This design was run with modified .lib files in place of the original ASAP7 PDK's. Gate delays, capacitances and power were changed (see the excerpt below), so these are not the results of the original ASAP7. The PDK's .lef, .gds and wire RC files are unchanged.

==> src/rtl/alu_writeback.sv <==
// alu_writeback: commit stage behind the ALU.
// Writes W or the file bank, tracks flags, counts retired ops.
module alu_writeback #(
  parameter int DATA_W = 16,
  parameter int AW = 4
) (
  input  logic              clk,
  input  logic              reset,
  input  logic              wb_valid,
  input  logic [3:0]        inst,
  input  logic              dest,
  input  logic [AW-1:0]     faddr,
  input  logic [DATA_W:0]   ans,
  input  logic [AW-1:0]     raddr,
  output logic [DATA_W-1:0] f,
  output logic [DATA_W-1:0] w,
  output logic [2:0]        status,
  output logic [15:0]       retired,
  output logic              wb_ack,
  output logic              illegal
);

  localparam int NREG = 2**AW;

  logic [DATA_W-1:0] rf [NREG];
  logic              legal;
  logic              wr;
  logic              upd_zn;
  logic              upd_c;
  logic [DATA_W-1:0] v;
  logic              c_q;
  logic              z_q;
  logic              n_q;

  always_comb begin
    legal  = 1'b0;
    wr     = 1'b0;
    upd_zn = 1'b0;
    upd_c  = 1'b0;
    unique case (inst)
      4'd1: begin
        legal = 1'b1;
        wr    = 1'b1;
      end
      4'd2, 4'd3: begin
        legal  = 1'b1;
        wr     = 1'b1;
        upd_zn = 1'b1;
        upd_c  = 1'b1;
      end
      4'd8: legal = 1'b1;
      4'd0, 4'd4, 4'd5, 4'd6,
      4'd7, 4'd9, 4'd10: begin
        legal  = 1'b1;
        wr     = 1'b1;
        upd_zn = 1'b1;
      end
      default: ;
    endcase
  end

  // clear forces zero, so Z=1/N=0 fall out of the normal flag path
  assign v = (inst == 4'd9) ? '0 : ans[DATA_W-1:0];

  assign f      = rf[raddr];
  assign status = {n_q, z_q, c_q};

  always_ff @(posedge clk or posedge reset) begin
    if (reset) begin
      w       <= '0;
      c_q     <= 1'b0;
      z_q     <= 1'b0;
      n_q     <= 1'b0;
      retired <= '0;
      wb_ack  <= 1'b0;
      illegal <= 1'b0;
      for (int i = 0; i < NREG; i++)
        rf[i] <= '0;
    end else begin
      wb_ack <= wb_valid & legal;
      if (wb_valid) begin
        if (!legal) begin
          illegal <= 1'b1;
        end else begin
          retired <= retired + 16'd1;
          if (wr) begin
            if (dest)
              rf[faddr] <= v;
            else
              w <= v;
          end
          if (upd_zn) begin
            z_q <= (v == '0);
            n_q <= v[DATA_W-1];
          end
          if (upd_c)
            c_q <= ans[DATA_W];
        end
      end
    end
  end

endmodule

==> config.mk <==
export PLATFORM = asap7
export DESIGN_NAME = alu_writeback
export DESIGN_NICKNAME = d
export VERILOG_FILES = /design/src/rtl/alu_writeback.sv
export SDC_FILE = /design/constraint.sdc
export NUM_CORES = 1
export LEC_CHECK = 0
export BC_NLDM_LIB_FILES = /design/modified/asap7sc7p5t_AO_RVT_FF_nldm_211120.lib /design/modified/asap7sc7p5t_INVBUF_RVT_FF_nldm_220122.lib /design/modified/asap7sc7p5t_OA_RVT_FF_nldm_211120.lib /design/modified/asap7sc7p5t_SIMPLE_RVT_FF_nldm_211120.lib /design/modified/asap7sc7p5t_SEQ_RVT_FF_nldm_220123.lib
export BUFFER_PORTS_ARGS = -buffer_cell BUFx2_ASAP7_75t_R
export CAP_MARGIN = 40
export CORE_MARGIN = 2
export CORE_UTILIZATION = 67
export CORNER = BC
export CTS_CLUSTER_DIAMETER = 20
export DETAILED_ROUTE_END_ITERATION = 8
export PLACE_DENSITY = 0.95
export SYNTH_ARGS = -nofsm -noshare
export SYNTH_HDL_FRONTEND = slang
export SYNTH_SLANG_ARGS = --single-unit
==> constraint.sdc <==
# times in ps, capacitances in fF
create_clock -name clk -period 1080 [get_ports clk]
set_input_delay 162 -clock clk [delete_from_list [all_inputs] [get_ports clk]]
set_output_delay 162 -clock clk [all_outputs]
set_load 1 [all_outputs]
==> asap7_excerpts/config.mk <==
# Some lines of asap7/config.mk
# The design's config.mk overrides what is set with ?=.
export DONT_USE_CELLS          = *x1p*_ASAP7* *xp*_ASAP7*
export DONT_USE_CELLS          += SDF* ICG*
export MIN_ROUTING_LAYER       ?= M2
export MIN_CLK_ROUTING_LAYER   ?= M4
export MAX_ROUTING_LAYER       ?= M7
==> asap7_excerpts/tech.lef <==
# Some lines of asap7/lef/asap7_tech_1x_201209.lef
LAYER M1
  TYPE ROUTING ;
  DIRECTION VERTICAL ;
  PITCH 0.036 ;
  WIDTH 0.018 ;
END M1
LAYER M2
  TYPE ROUTING ;
  DIRECTION HORIZONTAL ;
  WIDTH 0.018 ;
  PITCH 0.045 0.036 ;
END M2
LAYER M3
  TYPE ROUTING ;
  DIRECTION VERTICAL ;
  PITCH 0.036 ;
  WIDTH 0.018 ;
END M3
LAYER M4
  TYPE ROUTING ;
  DIRECTION HORIZONTAL ;
  PITCH 0.048 ;
  WIDTH 0.024 ;
END M4
LAYER M5
  TYPE ROUTING ;
  DIRECTION VERTICAL ;
  PITCH 0.048 ;
  WIDTH 0.024 ;
END M5
LAYER M6
  TYPE ROUTING ;
  DIRECTION HORIZONTAL ;
  PITCH 0.064 ;
  WIDTH 0.032 ;
END M6
LAYER M7
  TYPE ROUTING ;
  DIRECTION VERTICAL ;
  PITCH 0.064 ;
  WIDTH 0.032 ;
  TYPE ROUTING ;
  DIRECTION VERTICAL ;
END M7
# Some lines of asap7/lef/asap7sc7p5t_28_R_1x_220121a.lef
SITE asap7sc7p5t
  CLASS CORE ;
  SIZE 0.054 BY 0.270 ;
END asap7sc7p5t
==> asap7_excerpts/setRC.tcl <==
# Some lines of asap7/setRC.tcl
# Resistance in kohm and capacitance in fF, per um of wire. Final timing uses extracted values instead.
set_layer_rc -layer M2 -resistance 4.62311E-02 -capacitance 1.84542E-01
set_layer_rc -layer M3 -resistance 3.63251E-02 -capacitance 1.53955E-01
set_layer_rc -layer M4 -resistance 2.03083E-02 -capacitance 1.89434E-01
set_layer_rc -layer M5 -resistance 1.93005E-02 -capacitance 1.71593E-01
set_layer_rc -layer M6 -resistance 1.18619E-02 -capacitance 1.76146E-01
set_layer_rc -layer M7 -resistance 1.25311E-02 -capacitance 1.47030E-01
set_wire_rc -signal -resistance 3.23151E-02 -capacitance 1.73323E-01
set_wire_rc -clock -resistance 5.13971E-02 -capacitance 1.44549E-01
==> asap7_excerpts/modified/cells.lib <==
/* modified .lib: these are not the original PDK's values */
/* Excerpt of the modified library that the flow read. Cells: for some kinds of gate, the type with
   the most total area after synthesis of the first run. It also covers part of the worst setup path
   after synthesis of the first run. Some of that path's arcs have their delay table, with only the
   index points near the path's slews and loads. Where several tables fit an arc's edges, the
   slowest sets its delay; tables that set no delay on this path are left out. Further tables are
   examples, with their first few index points only. All files have the units and conditions of the
   first. Everything else is left out. */
/* /design/modified/asap7sc7p5t_AO_RVT_FF_nldm_211120.lib (modified) */
library (asap7sc7p5t_AO_RVT_FF_nldm_211120) {
  delay_model : table_lookup;
  capacitive_load_unit (1,ff);
  leakage_power_unit : "1pW";
  time_unit : "1ps";
  voltage_unit : "1V";
  input_threshold_pct_fall : 50;
  input_threshold_pct_rise : 50;
  nom_voltage : 0.77;
  output_threshold_pct_fall : 50;
  output_threshold_pct_rise : 50;
  slew_lower_threshold_pct_fall : 10;
  slew_lower_threshold_pct_rise : 10;
  slew_upper_threshold_pct_fall : 90;
  slew_upper_threshold_pct_rise : 90;
  lu_table_template (delay_template_7x7_x1) {
    variable_1 : input_net_transition;
    variable_2 : total_output_net_capacitance;
  }
  power_lut_template (power_template_7x7_x1) {
    variable_1 : input_transition_time;
    variable_2 : total_output_net_capacitance;
  }
  cell (AO21x1_ASAP7_75t_R) {
    area : 0.08748;
    leakage_power () {
      value : 76.274;
    }
    pin (Y) {
      direction : output;
      function : "(A1 * A2) + (B)";
      max_capacitance : 46.08;
      timing () {
        related_pin : "A1";
        timing_sense : positive_unate;
        timing_type : combinational;
        cell_rise (delay_template_7x7_x1) {
          index_1 ("5, 10");
          index_2 ("0.72, 1.44, 2.88");
          values ( \
            "11.198, 13.2638, 16.9639", \
            "11.9953, 14.0645, 17.7597" \
          );
        }
      }
      internal_power () {
        related_pin : "B";
        when : "(!A1 * !A2)";
        rise_power (power_template_7x7_x1) {
          index_1 ("5, 10, 20");
          index_2 ("0.72, 1.44, 2.88");
          values ( \
            "0.110861, 0.116076, 0.120599", \
            "0.105538, 0.10983, 0.114511", \
            "0.102421, 0.106311, 0.111255" \
          );
        }
      }
    }
    pin (A1) {
      direction : input;
      capacitance : 0.564207;
    }
    pin (A2) {
      direction : input;
      capacitance : 0.577097;
    }
    pin (B) {
      direction : input;
      capacitance : 0.577361;
    }
  }
}
/* /design/modified/asap7sc7p5t_INVBUF_RVT_FF_nldm_220122.lib (modified) */
library (asap7sc7p5t_INVBUF_RVT_FF_nldm_211120) {
  lu_table_template (delay_template_7x7_x1) {
    variable_1 : input_net_transition;
    variable_2 : total_output_net_capacitance;
  }
  cell (BUFx2_ASAP7_75t_R) {
    area : 0.0729;
    leakage_power () {
      value : 73.9318;
    }
    pin (Y) {
      direction : output;
      function : "A";
      max_capacitance : 92.16;
    }
    pin (A) {
      direction : input;
      capacitance : 0.588583;
    }
  }
  cell (BUFx3_ASAP7_75t_R) {
    area : 0.08748;
    pin (Y) {
      direction : output;
      function : "A";
      max_capacitance : 92.16;
      timing () {
        related_pin : "A";
        timing_sense : positive_unate;
        timing_type : combinational;
        cell_fall (delay_template_7x7_x1) {
          index_1 ("5, 10");
          index_2 ("1.44, 2.88, 5.76, 11.52");
          values ( \
            "12.7841, 14.475, 17.3272, 22.3648", \
            "14.4787, 16.1708, 19.0159, 24.0555" \
          );
        }
      }
    }
    pin (A) {
      direction : input;
      capacitance : 0.707383;
    }
  }
  cell (INVx1_ASAP7_75t_R) {
    area : 0.04374;
    leakage_power () {
      value : 21.8529;
    }
    pin (Y) {
      direction : output;
      function : "!A";
      max_capacitance : 46.08;
      timing () {
        related_pin : "A";
        timing_sense : negative_unate;
        timing_type : combinational;
        cell_rise (delay_template_7x7_x1) {
          index_1 ("5, 10, 20");
          index_2 ("0.72, 1.44, 2.88");
          values ( \
            "3.1918, 4.40543, 6.78193", \
            "4.1001, 5.43889, 7.80468", \
            "5.38553, 7.16385, 9.96607" \
          );
        }
      }
    }
    pin (A) {
      direction : input;
      capacitance : 0.64953;
    }
  }
}
/* /design/modified/asap7sc7p5t_OA_RVT_FF_nldm_211120.lib (modified) */
library (asap7sc7p5t_OA_RVT_FF_nldm_211120) {
  lu_table_template (delay_template_7x7_x1) {
    variable_1 : input_net_transition;
    variable_2 : total_output_net_capacitance;
  }
  power_lut_template (power_template_7x7_x1) {
    variable_1 : input_transition_time;
    variable_2 : total_output_net_capacitance;
  }
  cell (OA211x2_ASAP7_75t_R) {
    area : 0.11664;
    pin (Y) {
      direction : output;
      function : "(A1 * B * C) + (A2 * B * C)";
      max_capacitance : 92.16;
      timing () {
        related_pin : "A2";
        timing_sense : positive_unate;
        timing_type : combinational;
        cell_fall (delay_template_7x7_x1) {
          index_1 ("20, 40, 80");
          index_2 ("1.44, 2.88");
          values ( \
            "31.4077, 34.6957", \
            "38.0607, 41.3217", \
            "47.9925, 51.4534" \
          );
        }
      }
    }
    pin (A1) {
      direction : input;
      capacitance : 0.633164;
    }
    pin (A2) {
      direction : input;
      capacitance : 0.66739;
    }
    pin (B) {
      direction : input;
      capacitance : 0.51131;
    }
    pin (C) {
      direction : input;
      capacitance : 0.523295;
    }
  }
  cell (OA33x2_ASAP7_75t_R) {
    area : 0.1458;
    pin (Y) {
      direction : output;
      function : "(A1 * B1) + (A1 * B2) + (A1 * B3) + (A2 * B1) + (A2 * B2) + (A2 * B3) + (A3 * B1) + (A3 * B2) + (A3 * B3)";
      max_capacitance : 92.16;
      timing () {
        related_pin : "A2";
        timing_sense : positive_unate;
        timing_type : combinational;
        when : "(!A1 * !A3 * B1 * B2 * B3)";
        cell_fall (delay_template_7x7_x1) {
          index_1 ("10, 20");
          index_2 ("1.44, 2.88");
          values ( \
            "35.5613, 39.15", \
            "38.199, 41.8007" \
          );
        }
      }
    }
    pin (A1) {
      direction : input;
      capacitance : 0.676881;
    }
    pin (A2) {
      direction : input;
      capacitance : 0.642806;
    }
    pin (A3) {
      direction : input;
      capacitance : 0.717844;
    }
    pin (B1) {
      direction : input;
      capacitance : 0.717019;
    }
    pin (B2) {
      direction : input;
      capacitance : 0.694292;
    }
    pin (B3) {
      direction : input;
      capacitance : 0.759194;
    }
  }
  cell (OAI21x1_ASAP7_75t_R) {
    area : 0.11664;
    leakage_power () {
      value : 76.0069;
    }
    pin (Y) {
      direction : output;
      function : "(!A1 * !A2) + (!B)";
      max_capacitance : 46.08;
      internal_power () {
        related_pin : "B";
        when : "(!A1 * A2)";
        rise_power (power_template_7x7_x1) {
          index_1 ("5, 10, 20");
          index_2 ("0.72, 1.44");
          values ( \
            "0.434881, 0.44329", \
            "0.424807, 0.429881", \
            "0.424927, 0.428778" \
          );
        }
      }
    }
    pin (A1) {
      direction : input;
      capacitance : 1.44988;
    }
    pin (A2) {
      direction : input;
      capacitance : 1.26234;
    }
    pin (B) {
      direction : input;
      capacitance : 1.6133;
    }
  }
}
/* /design/modified/asap7sc7p5t_SIMPLE_RVT_FF_nldm_211120.lib (modified) */
library (asap7sc7p5t_SIMPLE_RVT_FF_nldm_250407) {
  lu_table_template (delay_template_7x7) {
    variable_1 : input_net_transition;
    variable_2 : total_output_net_capacitance;
  }
  cell (AND2x2_ASAP7_75t_R) {
    area : 0.08748;
    pin (Y) {
      direction : output;
      function : "(A * B)";
      max_capacitance : 92.16;
      timing () {
        related_pin : "A";
        timing_sense : positive_unate;
        timing_type : combinational;
        cell_fall (delay_template_7x7) {
          index_1 ("10, 20, 40");
          index_2 ("1.44, 2.88");
          values ( \
            "15.8302, 17.9963", \
            "19.0231, 21.1902", \
            "24.0783, 26.3411" \
          );
        }
      }
    }
    pin (A) {
      direction : input;
      capacitance : 0.661667;
    }
    pin (B) {
      direction : input;
      capacitance : 0.675103;
    }
  }
  cell (AND4x1_ASAP7_75t_R) {
    area : 0.10206;
    cell_leakage_power : 52.3301;
    leakage_power () {
      value : 52.3301;
    }
    pin (Y) {
      direction : output;
      function : "(A * B * C * D)";
      max_capacitance : 46.08;
    }
    pin (A) {
      direction : input;
      capacitance : 0.76938;
    }
    pin (B) {
      direction : input;
      capacitance : 0.718215;
    }
    pin (C) {
      direction : input;
      capacitance : 0.71617;
    }
    pin (D) {
      direction : input;
      capacitance : 0.737166;
    }
  }
  cell (NAND2x1_ASAP7_75t_R) {
    area : 0.08748;
    cell_leakage_power : 44.5439;
    leakage_power () {
      value : 44.5439;
    }
    pin (Y) {
      direction : output;
      function : "(!A) + (!B)";
      max_capacitance : 46.08;
      timing () {
        related_pin : "A";
        timing_sense : negative_unate;
        timing_type : combinational;
        cell_rise (delay_template_7x7) {
          index_1 ("5, 10, 20");
          index_2 ("0.72, 1.44");
          values ( \
            "4.80806, 6.04946", \
            "5.82427, 7.07308", \
            "7.62247, 9.10836" \
          );
        }
      }
    }
    pin (A) {
      direction : input;
      capacitance : 1.01424;
    }
    pin (B) {
      direction : input;
      capacitance : 1.01572;
    }
  }
  cell (NOR2x1_ASAP7_75t_R) {
    area : 0.08748;
    cell_leakage_power : 31.1936;
    leakage_power () {
      value : 31.1936;
    }
    pin (Y) {
      direction : output;
      function : "(!A * !B)";
      max_capacitance : 46.08;
      timing () {
        related_pin : "A";
        timing_sense : negative_unate;
        timing_type : combinational;
        cell_rise (delay_template_7x7) {
          index_1 ("5, 10, 20");
          index_2 ("0.72, 1.44, 2.88");
          values ( \
            "7.13901, 9.12662, 13.0141", \
            "8.42133, 10.4724, 14.3794", \
            "10.0734, 12.5188, 16.8601" \
          );
        }
      }
    }
    pin (A) {
      direction : input;
      capacitance : 1.20928;
    }
    pin (B) {
      direction : input;
      capacitance : 1.22565;
    }
  }
  cell (OR4x1_ASAP7_75t_R) {
    area : 0.10206;
    cell_leakage_power : 46.4373;
    leakage_power () {
      value : 46.4373;
    }
    pin (Y) {
      direction : output;
      function : "(A) + (B) + (C) + (D)";
      max_capacitance : 46.08;
      timing () {
        related_pin : "A";
        timing_sense : positive_unate;
        timing_type : combinational;
        cell_rise (delay_template_7x7) {
          index_1 ("5, 10, 20");
          index_2 ("0.72, 1.44");
          values ( \
            "6.84699, 8.26071", \
            "7.8253, 9.24072", \
            "9.17388, 10.6175" \
          );
        }
      }
    }
    pin (A) {
      direction : input;
      capacitance : 0.643791;
    }
    pin (B) {
      direction : input;
      capacitance : 0.601372;
    }
    pin (C) {
      direction : input;
      capacitance : 0.600087;
    }
    pin (D) {
      direction : input;
      capacitance : 0.617834;
    }
  }
  cell (TIEHIx1_ASAP7_75t_R) {
    area : 0.04374;
    cell_leakage_power : 0.743768;
    leakage_power () {
      value : 0.743768;
    }
    pin (H) {
      direction : output;
      function : "1";
    }
  }
  cell (XNOR2x2_ASAP7_75t_R) {
    area : 0.16038;
    cell_leakage_power : 72.5516;
    leakage_power () {
      value : 72.5516;
    }
    pin (Y) {
      direction : output;
      function : "(A * B) + (!A * !B)";
      max_capacitance : 92.16;
      timing () {
        related_pin : "A";
        timing_sense : non_unate;
        timing_type : combinational;
        cell_rise (delay_template_7x7) {
          index_1 ("5, 10, 20");
          index_2 ("1.44, 2.88");
          values ( \
            "19.6985, 21.8526", \
            "20.7962, 22.9553", \
            "22.7173, 24.8737" \
          );
        }
      }
    }
    pin (A) {
      direction : input;
      capacitance : 1.13635;
    }
    pin (B) {
      direction : input;
      capacitance : 1.06506;
    }
  }
}
/* /design/modified/asap7sc7p5t_SEQ_RVT_FF_nldm_220123.lib (modified) */
library (asap7sc7p5t_SEQ_RVT_FF_nldm_220123) {
  lu_table_template (delay_template_7x7) {
    variable_1 : input_net_transition;
    variable_2 : total_output_net_capacitance;
  }
  power_lut_template (passive_power_template_7x1) {
    variable_1 : input_transition_time;
  }
  cell (DFFASRHQNx1_ASAP7_75t_R) {
    area : 0.37908;
    leakage_power () {
      value : 97.2422;
    }
    pin (QN) {
      direction : output;
      function : "IQN";
      max_capacitance : 46.08;
      timing () {
        related_pin : "CLK";
        timing_sense : non_unate;
        timing_type : rising_edge;
        cell_rise (delay_template_7x7) {
          index_1 ("5, 10");
          index_2 ("0.72, 1.44");
          values ( \
            "29.5551, 32.3806", \
            "30.7672, 33.6008" \
          );
        }
      }
    }
    pin (CLK) {
      direction : input;
      capacitance : 0.548436;
      internal_power () {
        when : "(!D * !RESETN * !SETN * !QN)";
        rise_power (passive_power_template_7x1) {
          index_1 ("5, 10");
          values ( \
            "0.32112, 0.316474" \
          );
        }
      }
    }
    pin (D) {
      direction : input;
      capacitance : 0.679538;
    }
    pin (RESETN) {
      direction : input;
      capacitance : 0.875171;
    }
    pin (SETN) {
      direction : input;
      capacitance : 1.26926;
    }
    ff (IQN,IQNN) {
      clear : "!SETN";
      clocked_on : "CLK";
      next_state : "!D";
      preset : "!RESETN";
    }
  }
}
The following results are with the modified .lib, not the original.
After elaboration in Yosys (flattened, before gate mapping)
Cells that the tools add are included.

$add $sub $neg: 1. Order comparisons: 3. Equality and inequality tests: 10. Mux-type cells: 11. Bitwise gates (word level): 5. Reduce and logical (&&, ||, !) cells: 13.

Operators with widths (count): bitwise mux 256 bit (1); binary-select mux 16 bit (select 4 bit) (1); demux 16 bit (select 4 bit) (1); 2-to-1 mux 16 bit (4); adder 16 x 1 -> 16 bit (second input constant) (1); == test 4 x 3 -> 1 bit (second input constant) (4); zero test 16 bit (1); == test 4 bit (second input constant) (3); OR reduction 11 bit (1); greater-or-equal comparator 5 bit (second input constant) (2); NOT 4 -> 5 bit (2); OR reduction 10 bit (1); OR reduction 9 bit (1); == test 4 x 2 -> 1 bit (second input constant) (2); AND reduction 4 bit (2); AND reduction 3 bit (2); < comparator 5 x 1 -> 1 bit (second input constant) (1); == test 4 x 1 -> 1 bit (second input constant) (1); zero test 4 bit (1); 2-to-1 mux 1 bit (4); AND reduction 2 bit (2); NOT 1 bit (2); OR reduction 2 bit (1); AND 1 bit (1); logical AND 1 bit (1).

Bits in registers: 293. Input bits: 33. Output and inout port bits: 53. Word-level logic and storage cells: 66.

Logic depth before layout (Yosys ltp)
Gate-level depths: netlist of the first run.

Word-level depth: 6. Mapped depth: 8. Depth with buffers taken out: 4.

Worst setup path after synthesis of the first run
Ideal clock, no wire load.

Kind: input to output. Start: in raddr[1]. End: out f[10]. Arrival: 298.2 ps. Required time: 918.0 ps. Setup slack: 619.8 ps. Stages on the path: 6. Path buffers: 3. Cell sequence: BUFx3 BUFx3 BUFx2 OA211x2 OA33x2 AND2x2.

Cells in the longest elaborated chain, start to end: 4.

Ends and longest elaborated chain: start, declared (RTL line 14) `input logic [AW-1:0] raddr,`; NOT 4 -> 5 bit (not written as such) (RTL line 65) `assign f = rf[raddr];`; binary-select mux 16 bit (select 4 bit) (RTL line 65); 2-to-1 mux 16 bit (not written as such) (2 in a row) (RTL line 65); end, declared (RTL line 15) `output logic [DATA_W-1:0] f,`.

No other way between the ends. The select of a mux whose other input is x is not followed.

Worst setup path in the final report of the first run
Start: in raddr[1]. End: out f[15].

Same word-level chain as after synthesis.

The excerpt's cells in the synthesized netlist of the first run
Instances and area: DFFASRHQNx1 (count 293, area 111.070 µm²); AO21x1 (count 279, area 24.407 µm²); OAI21x1 (count 134, area 15.630 µm²); OA211x2 (count 128, area 14.930 µm²); NAND2x1 (count 150, area 13.122 µm²); AND4x1 (count 120, area 12.247 µm²); INVx1 (count 176, area 7.698 µm²); BUFx2 (count 104, area 7.582 µm²); OA33x2 (count 32, area 4.666 µm²); AND2x2 (count 40, area 3.499 µm²); BUFx3 (count 40, area 3.499 µm²); XNOR2x2 (count 12, area 1.925 µm²); OR4x1 (count 9, area 0.919 µm²); NOR2x1 (count 5, area 0.437 µm²); TIEHIx1 (count 1, area 0.044 µm²); other types (15) (count 91, area 11.474 µm²); total (count 1614, area 233.149 µm²).

Slew, load and delay along the worst setup path after synthesis of the first run
Ideal clock, no wire load.

Kind: input to output. Arrival at the input port: 162.0 ps.

Arcs: BUFx3 (pins A -> Y, edges fall -> fall, input slew 0.0 ps, fanout 4, load capacitance 3.36 fF, cell delay 13.3 ps); BUFx3 (pins A -> Y, edges fall -> fall, input slew 9.4 ps, fanout 10, load capacitance 6.12 fF, cell delay 19.1 ps); BUFx2 (pins A -> Y, edges fall -> fall, input slew 14.0 ps, fanout 10, load capacitance 6.67 fF, cell delay 24.6 ps); OA211x2 (pins A2 -> Y, edges fall -> fall, input slew 20.5 ps, fanout 1, load capacitance 0.64 fF, cell delay 29.8 ps); OA33x2 (pins A2 -> Y, edges fall -> fall, input slew 10.9 ps, fanout 1, load capacitance 0.65 fF, cell delay 33.8 ps); AND2x2 (pins A -> Y, edges fall -> fall, input slew 11.7 ps, fanout 1, load capacitance 1.00 fF, cell delay 15.7 ps).

Arrival: 298.2 ps. Required time: 918.0 ps. Setup slack: 619.8 ps.

The following results are with the modified .lib, not the original.
==> reports/metrics.csv, run 1 <==
stage;metric;value;unit
clock_tree;clock_path_buffers;3;
floorplanning;fp.dieH;22.7;µm
floorplanning;start_util;0.684;
floorplanning;die_area;513;µm²
global_route;grt_pass1_wl;8950;µm
timing;slew-limit-headroom;0.333;
clock_tree;clkSinkCount;293;
synthesis;synthTopCellsByArea;DFFASRHQNx1 48%, AO21x1 10%, OAI21x1 6.7%;
pwr;p_int;0.805;mW
finish;ff_latch_area;111;µm²
routing;wire_per_inst;2.95;µm
finish;nNetsFinal;1921;
pwr;combPwrFrac;0.284;
synthesis;netlist.area_leader.share;0.476;
critical_path;crit_fanout;84;
routing;drt-total-wl;6040;µm
pwr;peakVddDrop;1430;µV
placed_design;place_congestion;0.597;
routing;drc;0;
clock_tree;clk_latency;75;ps
critical_path;path_cells;BUFx5 > BUFx16f > BUFx3 > BUFx16f > OA211x2 > OA33x2 > AND2x2 > BUFx2;
placed_design;io_buffers;85;
critical_path;cp-start-kind;input pin;
timing;rsz0062_at_grt;no;
finish;multiInputGateArea;101;µm²
floorplanning;core-area;341;µm²
floorplanning;dieWidth;22.7;µm
timing;fin_skew;2.56;ps
pwr;switchingPower;0.384;mW
timing;tns;0;ps
critical_path;cp_top_family;buffers and inverters;
routing;firstDrtPassIters;5;
clock_tree;cts_made_buffers;35;
flow_run;maxCapViolations;0;
synthesis;yosysWarnings;1;
timing;fin_ws;409;ps
synthesis;synth_top_cell_by_area;DFFASRHQNx1;
routing;wl_m3;2980;µm
clock_tree;path_clk_slew;13;ps
critical_path;max_stage_delay;61;ps
synthesis;ys_types;30;
clock_tree;cts_tree;built;
routing;ant_nets;0;
timing;drv_slew;0;
timing;post-route-period-util;0.621;
finish;mostFrequentLayoutCells;293 x DFFASRHQNx1, 293 x TIEHIx1, 279 x AO21x1;
finish;syn2layout_area_growth;9.35;%
global_route;track_usage;0.138;
floorplanning;rows;68;
clock_tree;cts_root_buffer;BUFx4;
synthesis;synthCells;1614;
critical_path;required;918;ps
timing;fin_crit;671;ps
global_route;grt_overflow;0;
finish;layout-drive-gt1-share;0.226;
routing;wl_m4;1370;µm
critical_path;critPathArrivalTime;509;ps
timing;setup_viol;0;
placed_design;hpwl;3830;µm
pwr;clock_power_share;0.305;
clock_tree;postCtsHoldBufs;0;
critical_path;crit_buf_inv;5;
global_route;grt_max_degree;139;
placed_design;post-place-ws;459;ps
critical_path;endpoint_kind;output pin;
timing;worstMarginPinSlew;213;ps
pwr;swShare;0.323;
critical_path;crit_top_cell;BUFx16f;
clock_tree;cts_resized;0;
timing;fmax;1.49;GHz
routing;via_per_inst;8.83;
routing;vias;18065;
global_route;grt_pass1_vias;15619;
synthesis;yosysSeqAreaShare;0.476;
clock_tree;h-tree-depth;2;
synthesis;yosys_register_bits;293;
pwr;p_per_area;4670;mW/mm²
routing;drtIter0Drc;944;
floorplanning;pin_count;86;
hold_path;min_path_type;reg2reg;
pwr;p_seq_frac;0.411;
critical_path;critical_path.slowest_cell;BUFx3;
run_status;status;finished clean;
routing;m2Wirelength;1390;µm
finish;diodes;0;
finish;fillers;1395;
clock_tree;cts_setup_buffers;0;
pwr;p_leak;86.3;nW
synthesis;netlist_area;233;µm²
synthesis;synth_area_per_cell;0.144;µm²
critical_path;path_class;in2out;
timing;hold_violations;0;
==> synthesized netlist by cell type <==
library cell and n:
DFFASRHQNx1 293, AO21x1 279, INVx1 176, NAND2x1 150, OAI21x1 134, OA211x2 128
AND4x1 120, BUFx2 104, AND2x2 40, BUFx3 40, OA21x2 34, OA33x2 32
NAND2x2 15, XNOR2x2 12, OR4x1 9, BUFx6f 8, OR3x1 8, BUFx12f 6
AND3x1 5, NOR2x1 5, OR5x1 5, AND3x2 2, OR2x2 2, AND4x2 1
AND5x1 1, AO31x2 1, AOI211x1 1, NAND3x1 1, TIEHIx1 1, XNOR2x1 1
==> registers in the layout, summed over array words and instances (netlist names) <==
signal and cells:
c_q 1, illegal 1, n_q 1, retired 16, rf 256, w 16
wb_ack 1, z_q 1
==> layout make-up <==
cell class | instances | share of cell area
clock buffers | 58 | 0.0317
inverters | 176 | 0.0303
clock inverters | 2 | 0.000572
repair buffers | 103 | 0.0416
multi-input cells | 986 | 0.394
flip-flops and latches | 293 | 0.436
tie cells | 293 | 0.0503
well taps | 136 | 0.0156
==> per-layer routing <==
metal,vias to the layer above,global-route usage,share of wire
M1,5910,-,-
M2,9344,0.296,0.23
M3,2495,0.282,0.49
M4,308,0.0600,0.23
M5,8,0.0386,0.050
M6,0,0,0.00066
M7,-,0.000440,0
==> per-stage QoR <==
stage | instance area, µm² | instances | power, mW | util | hold WS [ps]
2_1_floorplan | 246 | 1906 | 0.780 | - | 36.0
3_3_place_gp | 243 | 1976 | 0.814 | 0.713 | 35.6
3_5_place_dp | 246 | 1986 | 0.827 | 0.722 | 37.3
4_1_cts | 255 | 2046 | 1.18 | 0.747 | 37.6
5_1_grt | 255 | 2047 | 1.21 | 0.748 | 38.3
6_report | 255 | 2047 | 1.19 | 0.748 | 37.8
==> cell families after synthesis <==
kind of cell           synth area share
AO/OA/AOI/OAI                     0.272
XOR/XNOR                        0.00901
buffers and inverters            0.0923
flip-flops                        0.476
other                          0.000188
AND/OR/NAND/NOR                   0.150
==> worst min-delay path: stages, from the launching register on <==
cell	delay, ps
DFFASRHQNx1	30
INVx1	4
AO21x1	13
==> power by group through the flow <==
stage	Clock [mW]	Sequential, mW	Combinational (mW)
final	0.362	0.489	0.338
after detailed placement	0	0.495	0.331
after global routing	0.371	0.492	0.350
after global placement	0	0.493	0.322
after CTS	0.358	0.488	0.333
after floorplan	0	0.491	0.289
==> worst paths after layout <==
path	startpoint	slack, ps	cells after the start	to
min in group asynchronous	reset	95	2	rf[147]
worst max-delay path	raddr[1]	409	8	f[15]
worst max register to register	retired[3]	929	4	retired[14]
max in group asynchronous	reset	838	5	rf[110]
worst min-delay path	rf[164]	38	2	rf[164]
worst min register to register	rf[164]	38	2	rf[164]
Note: power is estimated with default switching activity, not from simulation.
==> inputs of run 2 (changes only) <==
--- a/config.mk
+++ b/config.mk
@@ -9,11 +9,11 @@
 export BUFFER_PORTS_ARGS = -buffer_cell BUFx2_ASAP7_75t_R
 export CAP_MARGIN = 40
 export CORE_MARGIN = 2
-export CORE_UTILIZATION = 67
+export CORE_UTILIZATION = 62
 export CORNER = BC
 export CTS_CLUSTER_DIAMETER = 20
 export DETAILED_ROUTE_END_ITERATION = 8
-export PLACE_DENSITY = 0.95
+export PLACE_DENSITY = 0.9
 export SYNTH_ARGS = -nofsm -noshare
 export SYNTH_HDL_FRONTEND = slang
 export SYNTH_SLANG_ARGS = --single-unit
==> constraint.sdc (replaced) <==
# times in ps, capacitances in fF
create_clock -name clk -period 630 [get_ports clk]
set_input_delay 94.5 -clock clk [delete_from_list [all_inputs] [get_ports clk]]
set_output_delay 94.5 -clock clk [all_outputs]
set_load 1 [all_outputs]
The following results are with the modified .lib, not the original.
==> run 2 against run 1 <==
Worst setup slack got worse by 240 ps. Clock power grew 71%. Wire length is 0.25% lower. First-iteration DRC count is 22% lower. Worst hold slack worse by 14 ps. Clock-buffer cell count decreased by 2. Total power rose by 70%. Non-clock buffer count is 2 higher.
==> reports/metrics.csv, run 2 (synthesis gave the netlist of run 1 again) <==
stage;metric;value;unit
critical_path;critPathArrivalTime;371;ps
global_route;grt_overflow;0;
timing;fin_skew;2.65;ps
finish;syn2layout_area_growth;8.91;%
timing;slew-limit-headroom;0.354;
timing;tns;0;ps
placed_design;place_congestion;0.593;
finish;layout-drive-gt1-share;0.226;
run_status;status;finished clean;
critical_path;rr_worst_depth;4;
hold_path;min_path_type;in2async;
clock_tree;clock_path_buffers;3;
global_route;grt_pass1_vias;15585;
critical_path;crit_fanout;96;
routing;vias;17926;
floorplanning;die_area;547;µm²
critical_path;crit_path_end;f[5];
critical_path;critical_path_depth;6;
critical_path;required;536;ps
timing;fmax;2.15;GHz
timing;fin_crit;466;ps
floorplanning;start_util;0.629;
timing;post-route-period-util;0.739;
global_route;track_usage;0.127;
routing;firstDrtPassIters;4;
timing;drv_slew;0;
clock_tree;cts_resized;0;
floorplanning;pin_count;86;
critical_path;r2r-end;retired[14];
pwr;peakVddDrop;2940;µV
clock_tree;cts_made_buffers;36;
routing;wire_per_inst;2.93;µm
finish;mostFrequentLayoutCells;293 x DFFASRHQNx1, 293 x TIEHIx1, 279 x AO21x1;
finish;top_regs;rf: 256 flops, retired: 16 flops, w: 16 flops;
critical_path;crit_start;raddr[1];
timing;worstMarginPinSlew;207;ps
flow_run;maxCapViolations;0;
floorplanning;fp.dieH;23.4;µm
critical_path;path_class;in2out;
pwr;finalPower;2.03;mW
finish;largest_reg_flops;256;
critical_path;cp_top_family;buffers and inverters;
finish;regMostFlops;rf;
routing;drtIter0Drc;737;
clock_tree;cts_tree;built;
clock_tree;clkSinkCount;293;
clock_tree;clk_latency;78;ps
routing;drc;0;
floorplanning;core-area;371;µm²
critical_path;endpoint_kind;output pin;
timing;setup_viol;0;
finish;nNetsFinal;1924;
pwr;swShare;0.325;
global_route;grt_pass1_wl;8940;µm
placed_design;io_buffers;85;
critical_path;crit_buf_inv;3;
clock_tree;cts_root_buffer;BUFx4;
finish;fin_area;254;µm²
clock_tree;postCtsHoldBufs;0;
pwr;combPwrFrac;0.282;
pwr;p_per_area;7990;mW/mm²
placed_design;hpwl;3720;µm
routing;drt-total-wl;6030;µm
pwr;p_seq_frac;0.413;
clock_tree;cts_setup_buffers;0;
critical_path;r2r-start;retired[3];
pwr;p_leak;84.6;nW
critical_path;path_cells;BUFx5 > BUFx6f > OA211x2 > OA33x2 > AND2x2 > BUFx2;
floorplanning;dieWidth;23.4;µm
global_route;grt_max_degree;97;
placed_design;placed_cell_area;245;µm²
critical_path;reg2reg_slack;475;ps
critical_path;max_stage_delay;51;ps
routing;via_per_inst;8.73;
timing;hold_violations;0;
pwr;switchingPower;0.659;mW
pwr;p_int;1.37;mW
finish;diodes;0;
clock_tree;h-tree-depth;2;
critical_path;cp-start-kind;input pin;
floorplanning;rows;71;
critical_path;critical_path.slowest_cell;OA211x2;
timing;rsz0062_at_grt;no;
routing;ant_nets;0;
pwr;clock_power_share;0.305;
clock_tree;path_clk_slew;13;ps
timing;whs;23.4;ps
[run 2: changes by cell type in the layout (fill, tap and decap cells not counted)]
| cell | change |
|---|---|
| BUFx6f | -1 |
| BUFx4f | -3 |
| CKINVDCx6p67 | +1 |
| BUFx2 | +1 |
| BUFx16f | -6 |
| BUFx3 | +9 |
[run 2: layout make-up]
class / instances / area, µm²
fill: 1717 / 117
sequential: 293 / 111
multi-input combinational: 986 / 101
tie: 293 / 12.8
timing repair buffer: 105 / 9.33
clock buffer: 56 / 7.80
inverter: 176 / 7.73
tap: 142 / 4.14
clock inverter: 3 / 0.496
[run 2: metrics by stage]
step,util,setup WS (ps),std cells
after floorplan,-,153,1906
after global placement,0.658,200,1990
after detailed placement,0.662,197,1994
after CTS,0.684,197,2053
after global routing,0.685,174,2054
final,0.685,164,2054
[run 2: how the worst min path moves through the flow]
| stage | startpoint | endpoint | slack, ps | cells past startpoint |
|---|---|---|---|---|
| finish | reset | rf[130] | 23 | 2 |
| global route | reset | rf[130] | 24 | 2 |
| floorplan | illegal | illegal | 36 | 2 |
| CTS | reset | rf[130] | 29 | 2 |
| detailed placement | illegal | illegal | 36 | 2 |
| global placement | illegal | illegal | 36 | 2 |
[run 2: power by group through the flow]
| stage | sequential [mW] | clock [mW] | combinational (mW) |
|---|---|---|---|
| 3_5_place_dp | 0.849 | 0 | 0.562 |
| 2_1_floorplan | 0.842 | 0 | 0.495 |
| 3_3_place_gp | 0.846 | 0 | 0.550 |
| 4_1_cts | 0.836 | 0.613 | 0.565 |
| 5_1_grt | 0.843 | 0.637 | 0.593 |
| 6_report | 0.838 | 0.618 | 0.572 |
[run 2: per-layer routing]
metal / up-vias / track usage / wire length (µm) / part of all wire
M1: 5916 / - / - / -
M2: 9533 / 0.286 / 1560 / 0.26
M3: 2187 / 0.258 / 2920 / 0.48
M4: 266 / 0.0400 / 1250 / 0.21
M5: 15 / 0.0382 / 272 / 0.045
M6: 9 / 0.000221 / 10 / 0.0017
M7: - / 0.00447 / 14 / 0.0023
==> inputs of run 3 (changes only) <==
--- a/config.mk
+++ b/config.mk
@@ -9,11 +9,11 @@
 export BUFFER_PORTS_ARGS = -buffer_cell BUFx2_ASAP7_75t_R
 export CAP_MARGIN = 40
 export CORE_MARGIN = 2
-export CORE_UTILIZATION = 62
+export CORE_UTILIZATION = 56
 export CORNER = BC
 export CTS_CLUSTER_DIAMETER = 20
 export DETAILED_ROUTE_END_ITERATION = 8
-export PLACE_DENSITY = 0.9
+export PLACE_DENSITY = 0.87
 export SYNTH_ARGS = -nofsm -noshare
 export SYNTH_HDL_FRONTEND = slang
 export SYNTH_SLANG_ARGS = --single-unit
==> constraint.sdc (replaced) <==
# times in ps, capacitances in fF
create_clock -name clk -period 402 [get_ports clk]
set_input_delay 60.3 -clock clk [delete_from_list [all_inputs] [get_ports clk]]
set_output_delay 60.3 -clock clk [all_outputs]
set_load 1 [all_outputs]
The following results are with the modified .lib, not the original.
==> run 3 against run 2 <==
First-iteration DRC count is 5.0% higher. Global-route usage is 1.0 points lower. Non-clock buffer count is 7 higher. Clock skew is 0.14 ps lower. Sequential share of layout area hardly changed. Critical endpoint is now f[11]. Largest cell class unchanged. Largest power group unchanged.
==> reports/metrics.csv, run 3 (synthesis gave the netlist of run 1 again) <==
stage;metric;value;unit
run_status;status;finished clean;
global_route;grt_max_degree;82;
finish;layout-drive-gt1-share;0.228;
timing;post-route-period-util;0.897;
routing;drt-total-wl;5950;µm
finish;largest_reg_flops;256;
routing;wl_m4;1150;µm
flow_run;maxCapViolations;0;
clock_tree;path_clk_slew;12;ps
routing;drtIter0Drc;774;
clock_tree;cts_resized;0;
pwr;p_per_area;12400;mW/mm²
floorplanning;rows;74;
pwr;finalPower;3.14;mW
floorplanning;pin_count;86;
global_route;track_usage;0.117;
routing;firstDrtPassIters;4;
finish;diodes;0;
clock_tree;cts_made_buffers;36;
placed_design;io_buffers;85;
critical_path;critPathArrivalTime;300;ps
critical_path;cp-start-kind;input pin;
timing;drv_slew;0;
clock_tree;clkSinkCount;293;
timing;fin_crit;361;ps
critical_path;endpoint_kind;output pin;
critical_path;path_class;in2out;
routing;ant_nets;0;
clock_tree;clk_latency;79;ps
timing;hold_violations;0;
placed_design;hpwl;3770;µm
routing;vias;17801;
finish;top_regs;rf: 256 flops, retired: 16 flops, w: 16 flops;
critical_path;crit_fanout;64;
clock_tree;cts_root_buffer;BUFx4;
timing;slew-limit-headroom;0.362;
pwr;p_leak;84.5;nW
global_route;grt_pass1_vias;15390;
routing;m2Wirelength;1560;µm
global_route;grt_overflow;0;
floorplanning;fp.dieH;24.4;µm
finish;final_util;0.626;
timing;worstMarginPinSlew;204;ps
floorplanning;dieWidth;24.4;µm
pwr;peakVddDrop;5160;µV
clock_tree;h-tree-depth;2;
clock_tree;cts_tree;built;
floorplanning;die_area;596;µm²
timing;setup_viol;0;
timing;fin_skew;2.52;ps
clock_tree;cts_setup_buffers;0;
clock_tree;clock_path_buffers;3;
routing;wl_m3;2970;µm
routing;wire_per_inst;2.88;µm
critical_path;required;342;ps
timing;rsz0062_at_grt;no;
finish;syn2layout_area_growth;8.93;%
hold_path;min_path_type;in2reg;
routing;via_per_inst;8.62;
finish;regMostFlops;rf;
routing;drc;0;
floorplanning;start_util;0.575;
floorplanning;core-area;406;µm²
timing;tns;0;ps
finish;nNetsFinal;1931;
timing;fmax;2.77;GHz
finish;mostFrequentLayoutCells;293 x DFFASRHQNx1, 293 x TIEHIx1, 279 x AO21x1;
global_route;grt_pass1_wl;8840;µm
placed_design;place_congestion;0.597;
[run 3: cell types whose count changed in the layout (fill, tap and decap cells not counted)]
cell          previous run  this run
BUFx6f                   3        11
INVx3                    3         2
CKINVDCx6p67             1         0
BUFx4f                   7         3
INVx4                    0         2
BUFx24                   0         1
BUFx2                   96       101
BUFx16f                  5         1
BUFx3                   12        11
[run 3: power by group]
group,leakage (nW),switching (mW),internal [mW]
logic,61.9,0.474,0.421
clock network,5.31,0.415,0.523
registers,17.3,0.132,1.18
total,84.5,1.02,2.12
[run 3: area by class of cell]
class	instances	area, µm²
repair buffers	112	9.78
tie cells	293	12.8
fillers	1842	152
well taps	148	4.32
clock inverters	3	0.233
inverters	176	7.74
clock buffers	54	7.48
multi-input cells	986	101
flip-flops and latches	293	111
[run 3: stage by stage]
step	setup slack [ps]	hold slack [ps]	area [µm²]	cells
after floorplan	145	36.0	246	1906
after global routing	45.2	2.48	254	2065
final	41.3	7.54	254	2065
after detailed placement	65.4	36.2	246	2004
after global placement	66.3	35.7	246	2004
after CTS	64.6	3.91	254	2063
[run 3: timing repair]
item                                   in CTS  in global routing
endpoints found under the hold margin      31                  2
hold buffers                                2                  1
setup endpoints to repair                   0                  0
[run 3: worst paths after layout]
check	slack [ps]	depth (start not counted)	to	startpoint
worst max-delay path	41	7	f[11]	raddr[0]
worst min-delay path	8	3	n_q	wb_valid
worst max register to register	253	4	retired[14]	retired[3]
worst min register to register	36	2	illegal	illegal
max in group asynchronous	257	5	w[7]	reset
min in group asynchronous	13	4	rf[192]	reset
[run 3: critical path, stage by stage]
cell and delay (ps):
BUFx2 40, INVx1 11, BUFx6f 29, OA211x2 59
OA33x2 35, AND2x2 18, BUFx2 15
[run 3: metal layers]
metal  up-vias  part of all wire  global-route usage
M7           -                 0                   0
M6           0            0.0017                   0
M5           6             0.041              0.0294
M4         260              0.19              0.0400
M3        2026              0.50               0.244
M2        9582              0.26               0.260
M1        5927                 -                   -
